===== src/rtl/led_sequencer.sv =====
// LED pattern sequencer: divider-paced or step-driven pattern engine
// with rotate, bounce and blink modes plus a power indicator.
module led_sequencer #(
  parameter int N_LEDS  = 4,
  parameter int DIV_MAX = 12000000,
  parameter int DIV_W   = 24
) (
  input  logic              clk,
  input  logic              rst_n,
  input  logic              en,
  input  logic [1:0]        mode,
  input  logic              step,
  output logic [N_LEDS-1:0] led,
  output logic              pwr_led,
  output logic              tick
);

  typedef enum logic [1:0] {
    M_DOWN   = 2'b00,
    M_UP     = 2'b01,
    M_BOUNCE = 2'b10,
    M_BLINK  = 2'b11
  } mode_t;

  localparam logic [DIV_W-1:0]  LP_MAX = DIV_W'(DIV_MAX);
  localparam logic [N_LEDS-1:0] LP_ONE = N_LEDS'(1);

  logic [DIV_W-1:0]  r_cnt;
  logic [N_LEDS-1:0] r_led;
  mode_t             r_mode;
  logic              r_dn;
  logic              r_init;
  logic              r_tick;

  mode_t             w_mode;
  logic              w_term;
  logic              w_adv;
  logic [N_LEDS-1:0] w_nxt_led;
  logic              w_nxt_dn;

  assign w_mode = mode_t'(mode);
  assign w_term = en && (r_cnt == LP_MAX);
  assign w_adv  = r_init && (w_term || step);

  // Next pattern and bounce direction for an advance event.
  always_comb begin
    w_nxt_led = r_led;
    w_nxt_dn  = r_dn;
    if (w_mode != r_mode) begin
      w_nxt_led = (w_mode == M_BLINK) ? '1 : LP_ONE;
      w_nxt_dn  = 1'b0;
    end else begin
      unique case (r_mode)
        M_DOWN:
          w_nxt_led = {r_led[0], r_led[N_LEDS-1:1]};
        M_UP:
          w_nxt_led = {r_led[N_LEDS-2:0], r_led[N_LEDS-1]};
        M_BOUNCE: begin
          if (!r_dn) begin
            if (r_led[N_LEDS-1]) begin
              w_nxt_dn  = 1'b1;
              w_nxt_led = r_led >> 1;
            end else begin
              w_nxt_led = r_led << 1;
            end
          end else begin
            if (r_led[0]) begin
              w_nxt_dn  = 1'b0;
              w_nxt_led = r_led << 1;
            end else begin
              w_nxt_led = r_led >> 1;
            end
          end
        end
        M_BLINK:
          w_nxt_led = ~r_led;
        default:
          w_nxt_led = r_led;
      endcase
    end
  end

  // Init load after reset, then divider and pattern state updates.
  always_ff @(posedge clk or negedge rst_n) begin
    if (!rst_n) begin
      r_cnt  <= '0;
      r_led  <= '0;
      r_mode <= M_DOWN;
      r_dn   <= 1'b0;
      r_init <= 1'b0;
      r_tick <= 1'b0;
    end else if (!r_init) begin
      r_init <= 1'b1;
      r_led  <= LP_ONE;
    end else begin
      if (en) begin
        r_cnt <= (r_cnt == LP_MAX) ? '0 : r_cnt + 1'b1;
      end
      r_tick <= w_adv;
      if (w_adv) begin
        r_mode <= w_mode;
        r_led  <= w_nxt_led;
        r_dn   <= w_nxt_dn;
      end
    end
  end

  assign led     = r_led;
  assign tick    = r_tick;
  assign pwr_led = rst_n;

endmodule


===== config.mk =====
export PLATFORM = asap7
export DESIGN_NAME = led_sequencer
export DESIGN_NICKNAME = d
export VERILOG_FILES = /design/src/rtl/led_sequencer.sv
export SDC_FILE = /design/constraint.sdc
export NUM_CORES = 1
export LEC_CHECK = 0
export BUFFER_PORTS_ARGS = -buffer_cell BUFx2_ASAP7_75t_R
export CORE_MARGIN = 1.2
export CORE_UTILIZATION = 35
export CORNER = BC
export DETAILED_ROUTE_END_ITERATION = 10
export SETUP_SLACK_MARGIN = 5.0
export SLEW_MARGIN = 10
export SYNTH_ARGS = -nofsm -noshare
export SYNTH_HDL_FRONTEND = slang
export SYNTH_SLANG_ARGS = --single-unit

===== constraint.sdc =====
# times in ps, capacitances in fF
create_clock -name clk -period 325 [get_ports clk]
set_input_delay 32.5 -clock clk [delete_from_list [all_inputs] [get_ports clk]]
set_output_delay 32.5 -clock clk [all_outputs]
set_load 2 [all_outputs]

==> results of run 1 <==
area by class of cell:
cell class              instances  area share [%]
clock buffers                   6            1.83
clock inverters                 1           0.223
tie cells                      34            4.55
flip-flops and latches         33            38.3
inverters                      19            2.54
repair buffers                 13            2.99
multi-input cells             132            43.9
well taps                      64            5.71
Yosys cell counts:
cell type / instances / area share, %
OR3x1: 14 / 4.3
BUFx2: 7 / 1.8
INVx1: 19 / 2.9
AND2x2: 7 / 2.2
DFFASRHQNx1: 33 / 44
AO21x1: 9 / 2.8
XOR2x2: 13 / 7.3
AOI21x1: 2 / 0.82
NAND2x1: 8 / 2.5
OAI21x1: 8 / 3.3
OA22x2: 1 / 0.51
OR2x2: 6 / 1.8
NOR2x1: 9 / 2.8
AND4x1: 6 / 2.2
AOI221x1: 1 / 0.72
BUFx3: 2 / 0.62
AND5x1: 1 / 0.41
AOI211x1: 1 / 0.62
AO221x1: 1 / 0.51
TIEHIx1: 1 / 0.15
NOR3x1: 2 / 1.1
OA211x2: 9 / 3.7
AO22x1: 1 / 0.46
AND3x1: 10 / 3.1
XNOR2x2: 2 / 1.1
OR5x1: 6 / 2.5
OR4x1: 7 / 2.5
NAND3x1: 2 / 1.1
OA21x2: 6 / 2.2
cells by family (layout without fill, tap and decap cells):
kind of cell	count (synthesis)	in the layout	synth area share (%)
flops	33	33	44.0
buf+inv	28	39	5.34
compound gates	39	39	15.6
simple gates	78	78	26.4
other cells	1	34	0.154
xor+xnor	15	15	8.47
per-stage QoR:
step / area, µm² / power [mW] / instances
floorplan: 29.8 / 0.320 / 227
detailed placement: 32.0 / 0.337 / 295
CTS: 32.7 / 0.433 / 302
global placement: 32.0 / 0.337 / 295
finish: 32.7 / 0.430 / 302
global route: 32.7 / 0.445 / 302
placed cells by master, fill, tap and decap left out, types with 2 or more instances in the layout:
cell         Yosys  routed
NOR3x1           2       2
AND2x2           7       7
BUFx3            2       2
INVx1           19      19
AOI21x1          2       2
AND4x1           6       6
NOR2x1           9       9
OA21x2           6       6
AND3x1          10      10
BUFx2            7      16
XOR2x2          13      13
DFFASRHQNx1     33      33
OAI21x1          8       8
OR4x1            7       7
AO21x1           9       9
OR5x1            6       6
TIEHIx1          1      34
XNOR2x2          2       2
NAND3x1          2       2
OA211x2          9       9
OR3x1           14      14
NAND2x1          8       8
OR2x2            6       6
routing by layer:
metal  routed length [µm]  vias up  global-route usage [%]  part of all wire (%)
M4                     29        6                    1.23                   5.8
M5                      9        0                    1.54                   1.8
M7                      0        -                       0                     0
M3                    238       88                    8.86                    48
M6                      0        0                       0                     0
M2                    223     1115                    11.6                    45
M1                      -      735                       -                     -
worst max-delay path by stage:
stage,end,slack (ps),depth (start not counted)
floorplan,r_cnt[22]$_DFFE_PN0P_,80,7
global placement,r_cnt[22]$_DFFE_PN0P_,64,5
detailed placement,r_cnt[22]$_DFFE_PN0P_,62,5
CTS,r_cnt[22]$_DFFE_PN0P_,58,5
global route,r_cnt[22]$_DFFE_PN0P_,51,5
finish,r_cnt[22]$_DFFE_PN0P_,56,5
state kept, by name, summed over array words and instances (netlist names):
signal  flops
r_init      1
tick        1
r_cnt      24
r_dn        1
led         4
r_mode      2
power breakdown:
group / switching (mW) / leakage, nW / internal, mW / total (mW)
sequential: 0.0422 / 3.84 / 0.168 / 0.210
combinational: 0.0544 / 11.5 / 0.0702 / 0.125
clock: 0.0529 / 0.495 / 0.0431 / 0.0961
worst reg2reg max path, delay by kind of cell, from the launching register on:
kind,cells,stage delay (ps)
XOR/XNOR,1,25
AND/OR/NAND/NOR,4,178
flip-flops,1,53
==> flow_summary.json, run 1 <==
{
  "status": "completed",
  "cts.sinks": 33,
  "utilization_pct": 42.2,
  "path_cells": "OR3x1, OR5x1, OR4x1, OR5x1, XOR2x2",
  "die_y_um": 11.4,
  "core-area_um2": 77.4,
  "cts-htree-levels": 2,
  "hold_viol": 0,
  "drc": 0,
  "setup_viol": 0,
  "drt_iter0_drc": 70,
  "cp-start-kind": "flip-flop",
  "drtAntennaViolNets": 0,
  "gp_congestion": 0.548,
  "yosysUniqueCellTypes": 29,
  "grt_pass1_wl_um": 828,
  "viasPerCell": 6.44,
  "max-cap-violations": 0,
  "crit_buf_inv": 0,
  "timing.hold.ws_ps": 9.10,
  "cts-buffers-inserted": 5,
  "overflow": 0,
  "ys_ff_latch": 33,
  "dpl_worst_slack_ps": 61.6,
  "grt_setup_unrepaired": "false",
  "setup_slack_ps": 56.0,
  "io_pins": 12,
  "grt_pass1_vias": 1733,
  "die_w_um": 11.4,
  "drtPass1Iterations": 4,
  "synth_area_um2": 28.4,
  "skew_ps": 5.12,
  "fill_cells": 399,
  "root_buffer": "BUFx2",
  "ctsResizeCount": 0,
  "cts_tree": "built",
  "syn_to_final_growth_pct": 15.0,
  "finalWirelength_um": 501,
  "period_minus_slack_ps": 269,
  "grt_max_degree": 35,
  "required_ps": 350,
  "dr_total_vias": 1944,
  "die_area_um2": 130,
  "fmax_mhz": 3720,
  "r2r_cells": 5,
  "io_buffer_count": 11,
  "cpPeakStageDelay_ps": 55,
  "r2r_setup_slack_ps": 56,
  "cp-startpoint": "r_cnt[0]$_DFFE_PN0P_",
  "nets": 244,
  "avgSynthCellArea_um2": 0.146,
  "multi_input_area_um2": 14.3,
  "maxSlewViolCount": 0,
  "leakage_nw": 15.8,
  "holdBufCountCts": 0,
  "power_density_mw_per_mm2": 13200,
  "post-dp-hpwl_um": 356,
  "min_path_type": "in2async",
  "antenna_cells": 0,
  "ir_worst_vdd_v": 0.00328,
  "cp_max_fo": 10,
  "avgRoutedWirePerCell_um": 1.66,
  "fin_crit_sh_pct": 82.8,
  "grt_use_total_pct": 4.77,
  "end_kind": "flip-flop",
  "r2r_start": "r_cnt[0]$_DFFE_PN0P_",
  "rows": 32,
  "initial_core_util_pct": 36.7,
  "path_common_cell": "OR5x1",
  "ys_warn_count": 1,
  "reg2reg_to": "r_cnt[22]$_DFFE_PN0P_",
  "worst_slew_pin_slew_ps": 114,
  "critPathKind": "reg2reg",
  "layout-drive-gt1-share_pct": 26.9,
  "crit_path_top_delay_cell": "OR4x1",
  "synth_seq_area_share_pct": 44.0,
  "finalSetupTns_ps": 0,
  "clk_path_buf_depth": 2,
  "clk_latency_ps": 39,
  "slew_headroom_pct": 64.4,
  "critPathTopFamily": "simple AND/OR/NAND/NOR gates",
  "regArea_um2": 12.5,
  "arrival_ps": 294,
  "post_cts.repair.setup_buffers": 0,
  "clkSlewWorstSetupHoldPaths_ps": 23,
  "synth_cells": 194
}
No activity file was read; power rests on OpenSTA's default activity.
==> run 2, diff against run 1 <==
--- a/config.mk
+++ b/config.mk
@@ -5,6 +5,7 @@
 export SDC_FILE = /design/constraint.sdc
 export NUM_CORES = 1
 export LEC_CHECK = 0
+export ABC_AREA = 1
 export BUFFER_PORTS_ARGS = -buffer_cell BUFx2_ASAP7_75t_R
 export CORE_MARGIN = 1.2
 export CORE_UTILIZATION = 35
==> constraint.sdc (replaced) <==
# times in ps, capacitances in fF
create_clock -name clk -period 259 [get_ports clk]
set_input_delay 25.9 -clock clk [delete_from_list [all_inputs] [get_ports clk]]
set_output_delay 25.9 -clock clk [all_outputs]
set_load 2 [all_outputs]
==> run 2 against run 1 <==
- via count increased by 33%
- clock skew shrank 0.84 ps
- synthesized cell count is 54% higher
- highest routed layer unchanged
- synthesized area rose by 35%
- core utilization is 1.9 points lower
- sequential cell count unchanged
==> flow_summary.json, run 2 <==
{
  "status": "completed",
  "grt_pass1_wl_mm": 1.20,
  "gp_congestion": 0.562,
  "nets": 349,
  "ctsResizeCount": 0,
  "grt_pass1_vias": 2445,
  "crit_path_top_delay_cell": "DFFASRHQNx1",
  "setup_slack_ps": 42.3,
  "async_flop_share_pct": 100,
  "synth_seq_area_share_pct": 32.7,
  "syn_to_final_growth_pct": 12.2,
  "required_ps": 286,
  "cts_tree": "built",
  "die_area_um2": 165,
  "leakage_nw": 23.5,
  "rows": 38,
  "fill_cells": 564,
  "avgRoutedWirePerCell_um": 1.76,
  "synth_top_area_share_pct": 32.7,
  "r2r_cells": 10,
  "synthTopCellsByArea": "DFFASRHQNx1 (33%), NAND2x1 (8.7%), NOR2x1 (8.2%), OAI21x1 (6.1%), AND3x1 (4.6%)",
  "antenna_cells": 0,
  "critPathKind": "reg2reg",
  "cp-start-kind": "flip-flop",
  "cp_max_fo": 6,
  "end_kind": "flip-flop",
  "maxSlewViolCount": 0,
  "r2r_start": "r_init$_DFF_PN0_",
  "post-dp-hpwl_um": 590,
  "io_buffer_count": 11,
  "finalSetupTns_ps": 0,
  "power_mw": 0.674,
  "cts-buffers-inserted": 5,
  "die_w_um": 12.9,
  "max-cap-violations": 0,
  "cts-htree-levels": 2,
  "clkSlewWorstSetupHoldPaths_ps": 24,
  "ir_worst_vdd_v": 0.00407,
  "dr_total_vias": 2590,
  "largest_register_ffs": 24,
  "finalWirelength_um": 741,
  "root_buffer": "BUFx2",
  "fin_crit_sh_pct": 83.7,
  "drtPass1Iterations": 5,
  "path_common_cell": "NAND2x2",
  "yosys.area.top_type": "DFFASRHQNx1",
  "crit_buf_inv": 3,
  "holdBufCountCts": 0,
  "synth_area_um2": 38.2,
  "dpl_worst_slack_ps": 46.7,
  "final_cell_mix": "INVx1 (38), NAND2x1 (38), NOR2x1 (36)",
  "drc": 0,
  "avgSynthCellArea_um2": 0.128,
  "post_cts.repair.setup_buffers": 0,
  "grt_use_total_pct": 5.66,
  "layout-drive-gt1-share_pct": 22.4,
  "cpPeakStageDelay_ps": 60,
  "cts.sinks": 33,
  "drtAntennaViolNets": 0,
  "fmax_mhz": 4620,
  "ys_ff_latch": 33,
  "power_density_mw_per_mm2": 15700,
  "ys_warn_count": 1,
  "cp-startpoint": "r_init$_DFF_PN0_",
  "hold_viol": 0,
  "worst_slew_pin_slew_ps": 87.8,
  "path_cells": "INVx4, NAND2x2, NOR2x2, NAND2x2, INVx4, NAND2x2, INVx5, NAND2x2, OA21x2, AND2x4",
  "slew_headroom_pct": 72.6,
  "synth_cells": 299,
  "synthTopCellsByCount": "INVx1 (38), NAND2x1 (38), NOR2x1 (36)",
  "drt_iter0_drc": 34,
  "setup_viol": 0,
  "stdcell_area_um2": 42.9,
  "overflow": 0,
  "arrival_ps": 244,
  "clk_path_buf_depth": 2,
  "grt_max_degree": 34,
  "dpl-instance-area_um2": 42.0,
  "io_pins": 12,
  "synthFlopType": "DFFASRHQNx1",
  "r2r_setup_slack_ps": 42,
  "yosysUniqueCellTypes": 35,
  "critPathTopFamily": "simple AND/OR/NAND/NOR gates",
  "viasPerCell": 6.17,
  "period_minus_slack_ps": 217,
  "reg2reg_to": "r_cnt[12]$_DFFE_PN0P_",
  "core-area_um2": 106,
  "cp_num_cells": 10,
  "initial_core_util_pct": 36.0,
  "clk_latency_ps": 40,
  "grt_setup_unrepaired": "false",
  "skew_ps": 4.28,
  "die_y_um": 12.9,
  "cp-endpoint": "r_cnt[12]$_DFFE_PN0P_",
  "utilization_pct": 40.3,
  "min_path_type": "in2reg",
  "largest_register": "r_cnt"
}
run 2: worst min path at each step:
stage,from,to,cells past startpoint,slack (ps)
global route,mode[0],r_mode[0]$_DFFE_PN0P_,2,0.4
global placement,mode[0],r_mode[0]$_DFFE_PN0P_,2,46
CTS,mode[0],r_mode[0]$_DFFE_PN0P_,2,2
finish,mode[0],r_mode[0]$_DFFE_PN0P_,2,3
detailed placement,mode[0],r_mode[0]$_DFFE_PN0P_,2,46
floorplan,rst_n,led[0]$_DFFE_PN0P_,0,9
run 2: cell type report:
| type | count | area [µm²] | area share [%] |
|---|---|---|---|
| Clock inverter | 1 | 0.0875 | 0.204 |
| Inverter | 43 | 2.06 | 4.79 |
| Tap cell | 76 | 2.22 | 5.16 |
| Tie cell | 34 | 1.49 | 3.47 |
| Sequential cell | 33 | 12.5 | 29.2 |
| Timing Repair Buffer | 13 | 0.977 | 2.28 |
| Multi-Input combinational cell | 213 | 22.7 | 53.0 |
| Clock buffer | 7 | 0.831 | 1.94 |
run 2: stage by stage:
stage,hold slack [ps],instances
2_1_floorplan,9.00,332
3_3_place_gp,46.0,412
3_5_place_dp,46.2,412
4_1_cts,1.95,420
5_1_grt,0.444,420
6_report,2.77,420
run 2: logic make-up (layout without fill, tap and decap cells):
logic type      count (synthesis)  count (layout)  share of synthesized area, %
simple gates                  160             160                          42.2
other cells                     1              34                         0.114
flops                          33              33                          32.7
buf+inv                        52              64                          7.70
compound gates                 39              39                          11.4
xor+xnor                       14              14                          5.91
run 2: where the power goes:
group / switching (mW) / leakage (nW) / internal (mW)
clock: 0.0712 / 0.739 / 0.0806
combinational: 0.148 / 18.8 / 0.105
sequential: 0.0655 / 3.93 / 0.204
total: 0.284 / 23.5 / 0.390
run 2: layer usage:
layer | global-route usage (%) | share of wire [%] | wire, µm | vias up
M7 | 0 | 0 | 0 | -
M6 | 0 | 0 | 0 | 0
M5 | 0.992 | 1.3 | 10 | 0
M4 | 1.40 | 5.3 | 39 | 15
M3 | 12.3 | 53 | 393 | 98
M2 | 12.5 | 40 | 297 | 1465
M1 | - | - | - | 1012
